--- config.mk ---
export PLATFORM = asap7
export DESIGN_NAME = mem_arbiter_flat
export DESIGN_NICKNAME = d
export VERILOG_FILES = /design/src/rtl/mem_arbiter_if.sv /design/src/rtl/mem_arbiter.sv /design/src/flat_wrapper.sv
export SDC_FILE = /design/constraint.sdc
export NUM_CORES = 1
export LEC_CHECK = 0
export BUFFER_PORTS_ARGS = -buffer_cell BUFx3_ASAP7_75t_R
export CAP_MARGIN = 15
export CELL_PAD_IN_SITES_DETAIL_PLACEMENT = 0
export CELL_PAD_IN_SITES_GLOBAL_PLACEMENT = 1
export CORE_ASPECT_RATIO = 1.75
export CORE_MARGIN = 1
export CORE_UTILIZATION = 25
export CORNER = TC
export CTS_CLUSTER_SIZE = 8
export DETAILED_ROUTE_END_ITERATION = 7
export PLACE_DENSITY = 0.55
export SYNTH_ARGS = -nofsm -noshare
export SYNTH_HDL_FRONTEND = slang
export SYNTH_SLANG_ARGS = --single-unit
--- constraint.sdc ---
# times in ps, capacitances in fF
create_clock -name clk -period 730 [get_ports clk]
set_clock_uncertainty 5 [all_clocks]
set_input_delay 36.5 -clock clk [delete_from_list [all_inputs] [get_ports clk]]
set_output_delay 36.5 -clock clk [all_outputs]
set_load 2 [all_outputs]
--- src/rtl/mem_arbiter_if.sv ---
// Signal bundle between the two cache masters, the memory slave and mem_arbiter.
// The arbiter uses the slave modport; the surrounding environment uses master.
interface mem_arbiter_if;
  logic        m0_req;
  logic        m0_we;
  logic [3:0]  m0_be;
  logic [31:0] m0_addr;
  logic [31:0] m0_wdata;
  logic [31:0] m0_rdata;
  logic        m0_rvalid;
  logic        m0_fault;

  logic        m1_req;
  logic        m1_we;
  logic [3:0]  m1_be;
  logic [31:0] m1_addr;
  logic [31:0] m1_wdata;
  logic [31:0] m1_rdata;
  logic        m1_rvalid;
  logic        m1_fault;

  logic        s_req;
  logic        s_we;
  logic [3:0]  s_be;
  logic [31:0] s_addr;
  logic [31:0] s_wdata;
  logic        s_ready;
  logic [31:0] s_rdata;
  logic        s_rvalid;
  logic        s_fault;

  logic        proto_err;

  modport slave (
    input  m0_req, m0_we, m0_be, m0_addr, m0_wdata,
    input  m1_req, m1_we, m1_be, m1_addr, m1_wdata,
    input  s_ready, s_rdata, s_rvalid, s_fault,
    output m0_rdata, m0_rvalid, m0_fault,
    output m1_rdata, m1_rvalid, m1_fault,
    output s_req, s_we, s_be, s_addr, s_wdata,
    output proto_err
  );

  modport master (
    output m0_req, m0_we, m0_be, m0_addr, m0_wdata,
    output m1_req, m1_we, m1_be, m1_addr, m1_wdata,
    output s_ready, s_rdata, s_rvalid, s_fault,
    input  m0_rdata, m0_rvalid, m0_fault,
    input  m1_rdata, m1_rvalid, m1_fault,
    input  s_req, s_we, s_be, s_addr, s_wdata,
    input  proto_err
  );
endinterface

--- src/rtl/mem_arbiter.sv ---
// Round-robin arbiter for two single-outstanding masters onto one slave; req->s_req takes 2 cycles.
// s_req holds until s_ready; responses route combinationally; a silent slave is faulted after TIMEOUT_CYCLES.
module mem_arbiter #(
  parameter int TIMEOUT_CYCLES = 256
) (
  input logic          clk,
  input logic          rst_n,
  mem_arbiter_if.slave bus
);

  localparam logic [1:0] IDLE  = 2'd0;
  localparam logic [1:0] ISSUE = 2'd1;
  localparam logic [1:0] WAIT  = 2'd2;

  localparam int            CW     = (TIMEOUT_CYCLES > 2) ? $clog2(TIMEOUT_CYCLES) : 1;
  localparam logic [CW-1:0] T_LAST = CW'((TIMEOUT_CYCLES > 0) ? TIMEOUT_CYCLES - 1 : 0);
  localparam bit            TMO_EN = (TIMEOUT_CYCLES > 0);

  logic [1:0]    state;
  logic          owner;
  logic          last_grant;
  logic [CW-1:0] tcnt;

  logic [1:0]    slot_vld;
  logic [1:0]    slot_we;
  logic [3:0]    slot_be    [2];
  logic [31:0]   slot_addr  [2];
  logic [31:0]   slot_wdata [2];

  logic [1:0]    req;
  logic [1:0]    req_we;
  logic [3:0]    req_be    [2];
  logic [31:0]   req_addr  [2];
  logic [31:0]   req_wdata [2];
  logic [1:0]    busy;
  logic [1:0]    drop;
  logic [1:0]    take;
  logic          rsp;
  logic          tmo;
  logic          hs;
  logic          winner;

  always_comb begin
    req          = {bus.m1_req, bus.m0_req};
    req_we       = {bus.m1_we, bus.m0_we};
    req_be[0]    = bus.m0_be;
    req_be[1]    = bus.m1_be;
    req_addr[0]  = bus.m0_addr;
    req_addr[1]  = bus.m1_addr;
    req_wdata[0] = bus.m0_wdata;
    req_wdata[1] = bus.m1_wdata;
    // A master is busy from capture until the edge that ends its response cycle.
    busy[0] = slot_vld[0] | ((state != IDLE) && !owner);
    busy[1] = slot_vld[1] | ((state != IDLE) && owner);
    drop    = req & busy;
    take    = req & ~busy;
    hs      = (state == ISSUE) && bus.s_ready;
    rsp     = (state == WAIT) && (bus.s_rvalid || bus.s_fault);
    tmo     = (state == WAIT) && !rsp && TMO_EN && (tcnt == T_LAST);
    winner  = (&slot_vld) ? ~last_grant : slot_vld[1];
  end

  always_comb begin
    bus.s_req   = (state == ISSUE);
    bus.s_we    = 1'b0;
    bus.s_be    = '0;
    bus.s_addr  = '0;
    bus.s_wdata = '0;
    if (state == ISSUE) begin
      bus.s_we    = slot_we[owner];
      bus.s_be    = slot_be[owner];
      bus.s_addr  = slot_addr[owner];
      bus.s_wdata = slot_wdata[owner];
    end
    bus.m0_rvalid = rsp && !owner && bus.s_rvalid;
    bus.m0_rdata  = (rsp && !owner) ? bus.s_rdata : '0;
    bus.m0_fault  = !owner && ((rsp && bus.s_fault) || tmo);
    bus.m1_rvalid = rsp && owner && bus.s_rvalid;
    bus.m1_rdata  = (rsp && owner) ? bus.s_rdata : '0;
    bus.m1_fault  = owner && ((rsp && bus.s_fault) || tmo);
  end

  always_ff @(posedge clk or negedge rst_n) begin
    if (!rst_n) begin
      state         <= IDLE;
      owner         <= 1'b0;
      last_grant    <= 1'b1;
      tcnt          <= '0;
      slot_vld      <= '0;
      slot_we       <= '0;
      bus.proto_err <= 1'b0;
      for (int i = 0; i < 2; i++) begin
        slot_be[i]    <= '0;
        slot_addr[i]  <= '0;
        slot_wdata[i] <= '0;
      end
    end else begin
      bus.proto_err <= |drop;
      for (int i = 0; i < 2; i++) begin
        if (take[i]) begin
          slot_vld[i]   <= 1'b1;
          slot_we[i]    <= req_we[i];
          slot_be[i]    <= req_be[i];
          slot_addr[i]  <= req_addr[i];
          slot_wdata[i] <= req_wdata[i];
        end else if (hs && (owner == 1'(i))) begin
          slot_vld[i] <= 1'b0;
        end
      end
      case (state)
        IDLE: begin
          if (|slot_vld) begin
            owner <= winner;
            state <= ISSUE;
          end
        end
        ISSUE: begin
          if (bus.s_ready) begin
            last_grant <= owner;
            tcnt       <= '0;
            state      <= WAIT;
          end
        end
        WAIT: begin
          if (rsp || tmo) state <= IDLE;
          else            tcnt  <= tcnt + 1'b1;
        end
        default: state <= IDLE;
      endcase
    end
  end

endmodule

--- src/flat_wrapper.sv ---
// flat-port wrapper written by rule: the top's interface ports become plain ports
module mem_arbiter_flat 
#(
  parameter int TIMEOUT_CYCLES = 256
)
  (clk, rst_n, bus_m0_req, bus_m0_we, bus_m0_be, bus_m0_addr, bus_m0_wdata, bus_m1_req, bus_m1_we, bus_m1_be, bus_m1_addr, bus_m1_wdata, bus_s_ready, bus_s_rdata, bus_s_rvalid, bus_s_fault, bus_m0_rdata, bus_m0_rvalid, bus_m0_fault, bus_m1_rdata, bus_m1_rvalid, bus_m1_fault, bus_s_req, bus_s_we, bus_s_be, bus_s_addr, bus_s_wdata, bus_proto_err);
  mem_arbiter_if bus_i ();
  input logic clk;
  input logic rst_n;
  input wire logic [$bits(bus_i.m0_req)-1:0] bus_m0_req;
  input wire logic [$bits(bus_i.m0_we)-1:0] bus_m0_we;
  input wire logic [$bits(bus_i.m0_be)-1:0] bus_m0_be;
  input wire logic [$bits(bus_i.m0_addr)-1:0] bus_m0_addr;
  input wire logic [$bits(bus_i.m0_wdata)-1:0] bus_m0_wdata;
  input wire logic [$bits(bus_i.m1_req)-1:0] bus_m1_req;
  input wire logic [$bits(bus_i.m1_we)-1:0] bus_m1_we;
  input wire logic [$bits(bus_i.m1_be)-1:0] bus_m1_be;
  input wire logic [$bits(bus_i.m1_addr)-1:0] bus_m1_addr;
  input wire logic [$bits(bus_i.m1_wdata)-1:0] bus_m1_wdata;
  input wire logic [$bits(bus_i.s_ready)-1:0] bus_s_ready;
  input wire logic [$bits(bus_i.s_rdata)-1:0] bus_s_rdata;
  input wire logic [$bits(bus_i.s_rvalid)-1:0] bus_s_rvalid;
  input wire logic [$bits(bus_i.s_fault)-1:0] bus_s_fault;
  output wire logic [$bits(bus_i.m0_rdata)-1:0] bus_m0_rdata;
  output wire logic [$bits(bus_i.m0_rvalid)-1:0] bus_m0_rvalid;
  output wire logic [$bits(bus_i.m0_fault)-1:0] bus_m0_fault;
  output wire logic [$bits(bus_i.m1_rdata)-1:0] bus_m1_rdata;
  output wire logic [$bits(bus_i.m1_rvalid)-1:0] bus_m1_rvalid;
  output wire logic [$bits(bus_i.m1_fault)-1:0] bus_m1_fault;
  output wire logic [$bits(bus_i.s_req)-1:0] bus_s_req;
  output wire logic [$bits(bus_i.s_we)-1:0] bus_s_we;
  output wire logic [$bits(bus_i.s_be)-1:0] bus_s_be;
  output wire logic [$bits(bus_i.s_addr)-1:0] bus_s_addr;
  output wire logic [$bits(bus_i.s_wdata)-1:0] bus_s_wdata;
  output wire logic [$bits(bus_i.proto_err)-1:0] bus_proto_err;
  assign bus_i.m0_req = bus_m0_req;
  assign bus_i.m0_we = bus_m0_we;
  assign bus_i.m0_be = bus_m0_be;
  assign bus_i.m0_addr = bus_m0_addr;
  assign bus_i.m0_wdata = bus_m0_wdata;
  assign bus_i.m1_req = bus_m1_req;
  assign bus_i.m1_we = bus_m1_we;
  assign bus_i.m1_be = bus_m1_be;
  assign bus_i.m1_addr = bus_m1_addr;
  assign bus_i.m1_wdata = bus_m1_wdata;
  assign bus_i.s_ready = bus_s_ready;
  assign bus_i.s_rdata = bus_s_rdata;
  assign bus_i.s_rvalid = bus_s_rvalid;
  assign bus_i.s_fault = bus_s_fault;
  assign bus_m0_rdata = bus_i.m0_rdata;
  assign bus_m0_rvalid = bus_i.m0_rvalid;
  assign bus_m0_fault = bus_i.m0_fault;
  assign bus_m1_rdata = bus_i.m1_rdata;
  assign bus_m1_rvalid = bus_i.m1_rvalid;
  assign bus_m1_fault = bus_i.m1_fault;
  assign bus_s_req = bus_i.s_req;
  assign bus_s_we = bus_i.s_we;
  assign bus_s_be = bus_i.s_be;
  assign bus_s_addr = bus_i.s_addr;
  assign bus_s_wdata = bus_i.s_wdata;
  assign bus_proto_err = bus_i.proto_err;
  mem_arbiter #(.TIMEOUT_CYCLES(TIMEOUT_CYCLES)) u_core (.clk(clk), .rst_n(rst_n), .bus(bus_i));
endmodule
=== Yosys cells after proc, flatten, opt, wreduce, memory -nomap -nowiden ===
Cells that the tools add are included.
W data, S select, Z words.

* Flip-flop bits (word level): 153
* Input port bits: 177
* Output and inout port bits: 139
* Logic and storage cells: 94

* Add/subtract/negate cells: 1
* $lt $le $gt $ge: 2
* Eq/ne operators: 7
* Multiplexer cells: 29
* Bitwise operators: 8
* Reductions and logical operators: 32

{| class="wikitable"
|+ Operators with widths
! operator !! number
|-
| $mux W32 || 10
|-
| $mux W4 || 4
|-
| $mux W8 || 2
|-
| $pmux W8 S2 || 1
|-
| $logic_and A1 B1 Y1 || 15
|-
| $add A8 B1 Y8 const B || 1
|-
| $eq A8 B8 Y1 const B || 1
|-
| $mux W1 || 8
|-
| $reduce_bool A2 Y1 || 4
|-
| $mux W2 || 3
|-
| $ne A2 B2 Y1 const B || 3
|-
| $pmux W2 S3 || 1
|-
| $reduce_and A2 Y1 || 3
|-
| $reduce_and A3 Y1 || 2
|-
| $and A2 B2 Y2 || 2
|-
| $reduce_or A2 Y1 || 2
|-
| $logic_or A1 B1 Y1 || 3
|-
| $eq A2 B1 Y1 const B || 1
|-
| $eq A2 B2 Y1 const B || 1
|-
| $ge A2 B2 Y1 const B || 1
|-
| $logic_not A1 Y1 || 2
|-
| $logic_not A2 Y1 || 1
|-
| $lt A1 B2 Y1 const B || 1
|-
| $ne A2 B1 Y1 const B || 1
|-
| other kinds (4) || 6
|}

=== Longest topological paths before layout ===
Gate-level depths: netlist (run 1).

* Depth in word-level cells: 8
* Gate-level depth with buffers: 8

=== Worst setup path before layout (run 1) ===
No wires, ideal clock.

* Kind: reg-to-reg
* Start point: register u_core.tcnt[0]
* End point: register u_core.tcnt[1]
* Setup time: 21.0 ps
* Data arrival time: 256.0 ps
* Path slack: 448.0 ps
* Cell stages (with the launch flop): 5
* Path buffers: 0
* Clock period less this slack: 282.0 ps
* Path through: DFFASRHQNx1 > OR5x1 > OR4x1 > AOI22x1 > AO221x2

* Cells in the longest elaborated chain, start to end: 5

{| class="wikitable"
|+ RTL lines
! what !! RTL line !! RTL
|-
| start: declaration || mem_arbiter.sv:22 || <nowiki>logic [CW-1:0] tcnt;</nowiki>
|-
| start signal: assignment || mem_arbiter.sv:126 || <nowiki>else tcnt <= tcnt + 1'b1;</nowiki>
|-
| branches (longest 5 deep; another with $add A8 B1 Y8) || -- ||
|}

Parallel ways; which one is timed is not known. The select of a mux whose other input is x is not followed.
A chain may end at the register's enable or synchronous reset.

=== Worst setup path after layout (run 1) ===
* Start point: register u_core.state[1]
* End point: output bus_s_wdata[29]

* Cells in the longest elaborated chain, start to end: 2

{| class="wikitable"
|+ RTL lines
! what !! RTL line !! RTL
|-
| start: declaration || mem_arbiter.sv:19 || <nowiki>logic [1:0] state;</nowiki>
|-
| start signal: assignment || mem_arbiter.sv:85 || <nowiki>state <= IDLE;</nowiki>
|-
| start signal: assignment || mem_arbiter.sv:114 || <nowiki>state <= ISSUE;</nowiki>
|-
| start signal: assignment || mem_arbiter.sv:121 || <nowiki>state <= WAIT;</nowiki>
|-
| $eq A2 B1 Y1 || mem_arbiter.sv:69 || <nowiki>if (state == ISSUE) begin</nowiki>
|-
| $mux W32 || mem_arbiter.sv:69 ||
|-
| end: declaration || flat_wrapper.sv:34 || <nowiki>output wire logic [$bits(bus_i.s_wdata)-1:0] bus_s_wdata;</nowiki>
|}

No other way between the ends.

==> metrics.md, run 1 <==
| Metric | Value |
|---|---|
| Min cycle time layout | 479 ps |
| CP Data Required Time | 689 ps |
| Num Clock Sinks | 153 |
| M2 WL | 1430 µm |
| Root Driver | BUFx8 |
| Core Region | 462 µm² |
| Total vias in the final route | 10,400 |
| FF+latch count, synth | 153 |
| Vias in the first global route | 9,906 |
| GRT Total Usage | 7.62% |
| Fin area | 184 µm² |
| Final Hold Fails | 0 |
| Placer congestion estimate | 0.548 |
| Postcts setup bufs | 0 |
| Post_cts resized | 0 |
| Sw frac | 36.2% |
| Reg power frac | 31.0% |
| Critical path peak fanout | 38 |
| Routed WL | 3530 µm |
| DR pass1 iterations | 4 |
| M4 routed WL | 285 µm |
| Gate count after technology mapping | 840 |
| CP startpoint kind | flop |
| Post-synthesis sequential area ratio | 49.7% |
| Critical path class | flop to output pin |
| Setup violations, final | 0 |
| Post-DRT Antenna Nets | 0 |
| Final period util | 65.6% |
| Avg Cell Area, Syn | 0.139 µm² |
| Critical Path AT | 437 ps |
| Power Total | 1.54 mW |
| Share of total power in the clock network | 19.8% |
| CTS tree | built |
| Non-Filler Instances | 1,805 |
| Num CTS Buffers | 17 |
| M3 WL post-DR | 1700 µm |
| Run status | completed |
| Worst-margin pin slew | 261 ps |
| Average wire per standard cell | 1.96 µm |
| Yosys warnings | 1 |
| First DRT Iteration DRCs | 175 |
| Unrepaired setup endpoints after global routing | no |
| Dpl ws | 325 ps |
| Die height | 30.6 µm |
| Peak VDD IR | 2.40 mV |
| Leakage power | 152 nW |
| Fmax achieved | 2090 MHz |
| Inst Count DP | 1,463 |
| Util after Layout | 39.8% |
| Diode count | 0 |
| Pwr per Cell Area | 8390 nW/µm² |
| # IOs | 316 |
| Commonest non-fill, non-tap cell in the layout | BUFx3 |
| Number of H-tree levels | 4 |
| Sw Pwr | 0.559 mW |
| MaxCap Viol Count | 0 |
| First-pass GRT wire length | 5400 µm |
| GR Overflow Total | 0 |
| Hpwl dp | 2480 µm |
| Area Overhead vs Synth | 57.5% |
| Number of port buffers | 315 |
| Clock transition at the registers of the reported paths | 13 ps |
| Share of layout cells above drive strength 1 | 55.5% |
| Yosys cell types | 27 |
| Initial Utilization | 25.3% |
| Setup TNS | 0 ps |
| Slew Viols, Final | 0 |
| Fin worst setup slack | 251 ps |
| Post-DP Area | 154 µm² |
| Layout Nets | 1,759 |
| Combinational share of power | 49.2% |
| Worst-Skew Late Latency | 79 ps |
| Most frequent cells in the layout | BUFx3 (316), BUFx2 (310), DFFASRHQNx1 (153), TIEHIx1 (153), AO21x1 (142) |
| Die footprint | 561 µm² |
| Row count | 105 |
| Hold Crit Class | input port to flop |
| Die W | 18.3 µm |
| CP endpoint kind | output pin |
| Post-CTS Hold Buffers | 296 |
| Clock Path Buffers | 2 |
| Pin count of the biggest net entering global routing | 142 |
| Final hold slack | 3.78 ps |
| Power Internal | 0.985 mW |
| Slew headroom | 18.4% |
| DRC violations left | 0 |
| Synthesized area | 117 µm² |
| Vias per cell | 5.77 |
==> area by class of cell <==
class | instances | area [µm²]
inverters | 90 | 3.97
clock buffers | 19 | 5.66
tie cells | 153 | 6.69
repair buffers | 632 | 51.2
multi-input cells | 535 | 50.2
flip-flops and latches | 153 | 58.0
fillers | 2395 | 278
clock inverters | 13 | 2.14
well taps | 210 | 6.12
==> cells by family after synthesis <==
group	after synthesis	share of synthesized area, %
other	1	0.0374
AND/OR/NAND/NOR	303	22.9
flip-flops	153	49.7
AO/OA/AOI/OAI	232	20.1
buffers and inverters	151	7.30
==> worst max-delay path: stages, from the launching register on <==
cell	delay [ps]
DFFASRHQNx1	63
INVx1	28
NOR2x1	87
BUFx3	74
OA211x2	62
BUFx3	21
==> sequential cells by signal (all words and copies together), names as in the netlist <==
| signal | count |
|---|---|
| u_core.bus.proto_err | 1 |
| u_core.last_grant | 1 |
| u_core.owner | 1 |
| u_core.slot_addr | 64 |
| u_core.slot_be | 8 |
| u_core.slot_vld | 2 |
| u_core.slot_wdata | 64 |
| u_core.slot_we | 2 |
| u_core.state | 2 |
| u_core.tcnt | 8 |
==> Yosys cell counts <==
master	n	area [µm²]
AND4x1	5	0.510
OA211x2	75	8.75
AO211x2	3	0.700
AO22x1	1	0.131
AO221x2	2	0.321
NAND3x1	1	0.160
AND2x2	136	11.9
BUFx3	8	0.700
OA21x2	1	0.102
OR2x2	2	0.175
OAI21x1	4	0.467
OR3x1	2	0.175
OR5x1	2	0.233
DFFASRHQNx1	153	58.0
INVx1	89	3.89
INVx3	1	0.0729
AND3x1	10	0.875
OR4x1	2	0.204
NOR2x1	72	6.30
BUFx2	53	3.86
NAND2x1	71	6.21
AO31x2	1	0.233
AOI21x1	1	0.117
AOI22x1	1	0.146
AO32x1	1	0.117
TIEHIx1	1	0.0437
AO21x1	142	12.4
==> worst paths after layout <==
check | slack (ps) | cells after the start | startpoint | end
worst max-delay path | 251 | 5 | u_core.state[1] | bus_s_wdata[29]
worst min-delay path | 4 | 4 | bus_m1_wdata[31] | u_core.slot_wdata[31]
worst max register to register | 333 | 6 | u_core.state[0] | u_core.slot_be[6]
worst min register to register | 52 | 1 | u_core.last_grant | u_core.last_grant
max in group asynchronous | 595 | 4 | rst_n | u_core.last_grant
min in group asynchronous | 9 | 4 | rst_n | u_core.slot_addr[60]
==> layer usage <==
layer	track usage, %	share of wire (%)	vias to the layer above
M1	-	-	4062
M2	17.1	41	5737
M3	15.4	48	509
M4	2.61	8.1	100
M5	2.20	3.3	0
M6	0	0	0
M7	0	0	-
==> power by group through the flow <==
stage	Sequential, mW	Combinational (mW)	Clock, mW
finish	0.478	0.760	0.307
global route	0.485	0.803	0.320
CTS	0.479	0.765	0.313
detailed placement	0.483	0.696	0
global placement	0.483	0.697	0
floorplan	0.474	0.512	0
No activity file was read; power rests on OpenSTA's default activity.
==> inputs of run 2 (changes only) <==
- ABC_AREA: unset -> 1
- PLACE_DENSITY: 0.55 -> 0.52
- clock period: 730 -> 442 ps (I/O delays scaled with it)
==> metrics.md, run 2 <==
| Metric | Value |
|---|---|
| Run status | completed |
| CTS tree | built |
| Core Region | 523 µm² |
| CP startpoint kind | flop |
| CP Data Required Time | 415 ps |
| Root Driver | BUFx8 |
| Setup TNS | 0 ps |
| Top cell type's share of synthesized area | 44.0% |
| Gate count after technology mapping | 792 |
| Placer congestion estimate | 0.557 |
| R2r setup slk | 35 ps |
| Largest regs | u_core.slot_addr (64), u_core.slot_wdata (64) |
| CP Launch Point | u_core.state[0] |
| Commonest non-fill, non-tap cell in the layout | BUFx2 |
| Fillers | 2,783 |
| M4 routed WL | 326 µm |
| CP endpoint kind | output pin |
| GRT M3 Usage | 15.0% |
| Num CTS Buffers | 17 |
| Yosys cell types | 27 |
| Layout Nets | 1,904 |
| Final Hold Fails | 0 |
| Count leader, synth | DFFASRHQNx1 |
| Worst-margin pin slew | 218 ps |
| Critical path class | flop to output pin |
| Util after Layout | 40.2% |
| Slew headroom | 31.9% |
| Die W | 19.3 µm |
| Number of port buffers | 315 |
| GRT Total Usage | 7.16% |
| Leakage power | 187 nW |
| CP Capture Point | bus_m1_rdata[6] |
| Top cell type by total area after synthesis | DFFASRHQNx1 |
| Crit Reg-Reg Endpoint | u_core.slot_addr[58] |
| Fraction of registers with async set/reset | 100% |
| Slew Viols, Final | 0 |
| First DRT Iteration DRCs | 100 |
| Reg-to-reg startpoint | u_core.owner |
| Synthesized area | 132 µm² |
| Yosys warnings | 1 |
| Pin count of the biggest net entering global routing | 75 |
| Synth area leaders | DFFASRHQNx1 (44%), OAI21x1 (13%), NAND2x2 (9.3%), AND2x4 (6.8%), AOI21x1 (6.5%) |
| Diode count | 0 |
| Worst-Skew Late Latency | 80 ps |
| Pwr per Cell Area | 12,800 nW/µm² |
| Row count | 112 |
| First-pass GRT wire length | 5580 µm |
| Min cycle time layout | 425 ps |
| Vias in the first global route | 10,100 |
| Area Overhead vs Synth | 59.5% |
| M3 WL post-DR | 1870 µm |
| Clock transition at the registers of the reported paths | 13 ps |
| Avg Cell Area, Syn | 0.166 µm² |
| Num Clock Sinks | 153 |
| Post-synthesis sequential area ratio | 44.0% |
| Setup violations, final | 0 |
| MaxCap Viol Count | 0 |
| Total vias in the final route | 11,000 |
| Unrepaired setup endpoints after global routing | no |
| Peak VDD IR | 5.49 mV |
| Average wire per standard cell | 1.88 µm |
| Most frequent cells in the layout | BUFx2 (495), BUFx3 (322), DFFASRHQNx1 (153), TIEHIx1 (153), OAI21x1 (150) |
| Critical Path AT | 398 ps |
| M2 WL | 1380 µm |
| Initial Utilization | 25.2% |
| Post-synth top cells | DFFASRHQNx1 (153), OAI21x1 (150), NAND2x2 (84) |
| Number of H-tree levels | 4 |
| GR Overflow Total | 0 |
| Vias per cell | 5.60 |
| Most used routing layer in global routing | M2 |
| FF+latch count, synth | 153 |
| Clock Path Buffers | 2 |
| DRC violations left | 0 |
| Die height | 32.4 µm |
| Synth Flop Type | DFFASRHQNx1 |
| Hpwl dp | 2560 µm |
| Final period util | 96.3% |
| GR Util M2 | 15.0% |
| Hold Crit Class | input port to asynchronous set/reset pin |
| Post-DRT Antenna Nets | 0 |
| # IOs | 316 |
| Routed WL | 3690 µm |
| Fmax achieved | 2350 MHz |
| M4 GRT Util | 2.80% |
| DR pass1 iterations | 4 |
| FF-to-FF path depth | 8 |
| Share of layout cells above drive strength 1 | 59.0% |
| Critical path peak fanout | 33 |
| Die footprint | 626 µm² |
| Postcts setup bufs | 0 |
==> run 2: cells by family after synthesis <==
group | Yosys count | synth area share, %
other cells | 1 | 0.0332
flops | 153 | 44.0
compound gates | 306 | 25.4
buf+inv | 86 | 6.86
simple gates | 246 | 23.6
==> run 2: cell type report <==
cell class,instances,area [µm²],share of cell area (%)
repair buffers,825,65.9,31.4
inverters,25,1.18,0.562
multi-input cells,552,64.6,30.8
clock inverters,12,1.33,0.632
flip-flops and latches,153,58.0,27.6
tie cells,153,6.69,3.19
well taps,224,6.53,3.11
clock buffers,20,5.73,2.73
==> run 2: how the worst min path moves through the flow <==
stage / slack, ps / end / depth (start not counted) / startpoint
after floorplan: -10 / u_core.last_grant / 0 / rst_n
after global placement: 40 / u_core.slot_wdata[14] / 3 / bus_m1_wdata[14]
after detailed placement: 40 / u_core.slot_wdata[17] / 3 / bus_m1_wdata[17]
after CTS: -50 / u_core.slot_addr[47] / 3 / bus_m0_addr[15]
after global routing: 1 / u_core.slot_wdata[47] / 6 / bus_m0_wdata[15]
final: 4 / u_core.slot_be[7] / 4 / rst_n
==> run 2: where the power goes <==
part	leakage [nW]	internal, mW	switching [mW]
clock	10.3	0.287	0.198
combinational	151	0.658	0.710
sequential	26.0	0.679	0.166
total	187	1.62	1.07
==> run 2: critical path, cell delays in order, from the launching register on <==
cell         delay [ps]
DFFASRHQNx1          79
NAND2x2              42
INVx3                23
NAND2x2              22
NOR2x2               64
AND2x4               48
BUFx3                20
==> run 2: routing by layer <==
layer  vias to the layer above  part of all wire [%]
M1                        4341                     -
M4                         100                   8.8
M2                        6061                    37
M5                           0                   3.1
M3                         491                    51
M7                           -                     0
M6                           0                     0
==> run 2: through the flow <==
| step | hold WS, ps | setup slack, ps | instance area [µm²] | power, mW | instances |
|---|---|---|---|---|---|
| 2_1_floorplan | -9.57 | 187 | 138 | 1.72 | 944 |
| 3_3_place_gp | 40.0 | 101 | 167 | 2.02 | 1438 |
| 3_5_place_dp | 40.3 | 101 | 167 | 2.02 | 1438 |
| 4_1_cts | -49.9 | 14.6 | 195 | 2.68 | 1765 |
| 5_1_grt | 1.08 | 0.843 | 210 | 2.82 | 1964 |
| 6_report | 3.51 | 16.6 | 210 | 2.70 | 1964 |
==> run 2: repair_timing <==
| item | CTS | global route |
|---|---|---|
| gates resized for setup | 0 | 0 |
| hold endpoints to repair | 205 | 129 |
| endpoints found under the setup margin | 0 | 0 |
| hold buffers | 295 | 199 |
==> inputs of run 3 (changes only) <==
- CAP_MARGIN: 15 -> 10
- TNS_END_PERCENT: unset -> 50
- clock period: 442 -> 450 ps (I/O delays scaled with it)
==> metrics.md, run 3 (synthesis results as in run 2) <==
| Metric | Value |
|---|---|
| Setup violations, final | 0 |
| Peak VDD IR | 5.15 mV |
| Die footprint | 626 µm² |
| Pin count of the biggest net entering global routing | 73 |
| CP startpoint kind | flop |
| Layout Nets | 1,870 |
| Share of layout cells above drive strength 1 | 58.1% |
| Final hold slack | 0.291 ps |
| Vias in the first global route | 10,200 |
| Clock Path Buffers | 2 |
| Commonest non-fill, non-tap cell in the layout | BUFx2 |
| Routed WL | 3640 µm |
| Vias per cell | 5.58 |
| Post-DRT Antenna Nets | 0 |
| Power Total | 2.59 mW |
| Initial Utilization | 25.2% |
| Critical Path AT | 407 ps |
| Slew Viols, Final | 0 |
| Worst-Skew Late Latency | 80 ps |
| Non-Filler Instances | 1,929 |
| Inst Count DP | 1,442 |
| First-pass GRT wire length | 5560 µm |
| Fillers | 2,691 |
| Root Driver | BUFx8 |
| Postcts setup bufs | 0 |
| Total vias in the final route | 10,800 |
| Die height | 32.4 µm |
| MaxCap Viol Count | 0 |
| Most frequent cells in the layout | BUFx2 (457), BUFx3 (320), DFFASRHQNx1 (153), TIEHIx1 (153), OAI21x1 (150) |
| Core Region | 523 µm² |
| # IOs | 316 |
| Fin area | 207 µm² |
| Setup TNS | 0 ps |
| GR Overflow Total | 0 |
| Average wire per standard cell | 1.88 µm |
| Final period util | 96.5% |
| Pwr per Cell Area | 12,500 nW/µm² |
| CTS tree | built |
| Unrepaired setup endpoints after global routing | yes |
| Diode count | 0 |
| Die W | 19.3 µm |
| Post-DP Area | 167 µm² |
| CP Data Required Time | 423 ps |
| Row count | 112 |
| DRC violations left | 0 |
| Num Clock Sinks | 153 |
| Run status | completed |
| Num CTS Buffers | 17 |
| DR pass1 iterations | 3 |
| First DRT Iteration DRCs | 93 |
| Seq. cell area | 58.0 µm² |
| Critical path class | flop to output pin |
| Slew headroom | 33.8% |
| Worst-margin pin slew | 212 ps |
| CP endpoint kind | output pin |
| Number of H-tree levels | 4 |
| Critical path peak fanout | 33 |
| Leakage power | 185 nW |
| Min cycle time layout | 434 ps |
| Area Overhead vs Synth | 57.5% |
| Largest regs | u_core.slot_addr (64), u_core.slot_wdata (64) |
| Hold Crit Class | input port to flop |
| Area of the multi-input gates | 64.7 µm² |
| Placer congestion estimate | 0.566 |
| Number of port buffers | 315 |
| Final Hold Fails | 0 |
| Hpwl dp | 2570 µm |
| Clock transition at the registers of the reported paths | 14 ps |
| GRT Total Usage | 7.11% |
| Fmax achieved | 2300 MHz |
## run 3: worst max-delay path, stage by stage, from the launching register on
cell	delay, ps
DFFASRHQNx1	80
NAND2x2	44
INVx3	24
NAND2x2	28
NOR2x2	70
AND2x4	46
BUFx3	21
## run 3: repair_timing
action,4_1_cts,5_1_grt
cloned,0,1
endpoints found under the hold margin,208,119
hold buffers,295,160
gates resized for setup,0,1
pin swaps,1,1
endpoints found under the setup margin,13,33
## run 3: routing by layer
metal / wire [µm] / vias up / track usage (%)
M1: - / 4273 / -
M6: 0 / 0 / 0
M2: 1350 / 5935 / 14.7
M7: 0 / - / 0
M4: 325 / 97 / 2.98
M3: 1850 / 466 / 14.9
M5: 104 / 0 / 2.05
## run 3: layout make-up
class,count,area share (%)
Tie cell,153,3.23
Multi-Input combinational cell,553,31.2
Clock inverter,9,0.380
Timing Repair Buffer,790,30.6
Tap cell,224,3.15
Sequential cell,153,28.0
Inverter,25,0.569
Clock buffer,22,2.91
## run 3: stage by stage
stage | utilization, % | setup slack [ps]
2_1_floorplan | - | 194
3_3_place_gp | 32.0 | 91.5
3_5_place_dp | 32.0 | 87.4
4_1_cts | 37.4 | 0.104
5_1_grt | 39.7 | -3.64
6_report | 39.7 | 15.6
## run 3: report_power, final
group          internal (mW)  total, mW  leakage (nW)  switching (mW)
Clock                  0.290      0.476          10.3           0.186
Combinational          0.597       1.28           149           0.682
Sequential             0.667      0.832          26.0           0.165
## run 3: final timing paths
check | start | depth (start not counted) | slack (ps) | to
setup / recovery | u_core.state[0] | 6 | 16 | bus_m1_rdata[18]
hold / removal | bus_s_ready | 5 | 0.3 | u_core.state[0]
setup reg to reg | u_core.state[0] | 8 | 84 | u_core.slot_addr[29]
hold reg to reg | u_core.slot_addr[11] | 1 | 50 | u_core.slot_addr[11]
max in group asynchronous | rst_n | 5 | 313 | u_core.slot_wdata[32]
min in group asynchronous | rst_n | 4 | 3 | u_core.slot_addr[30]
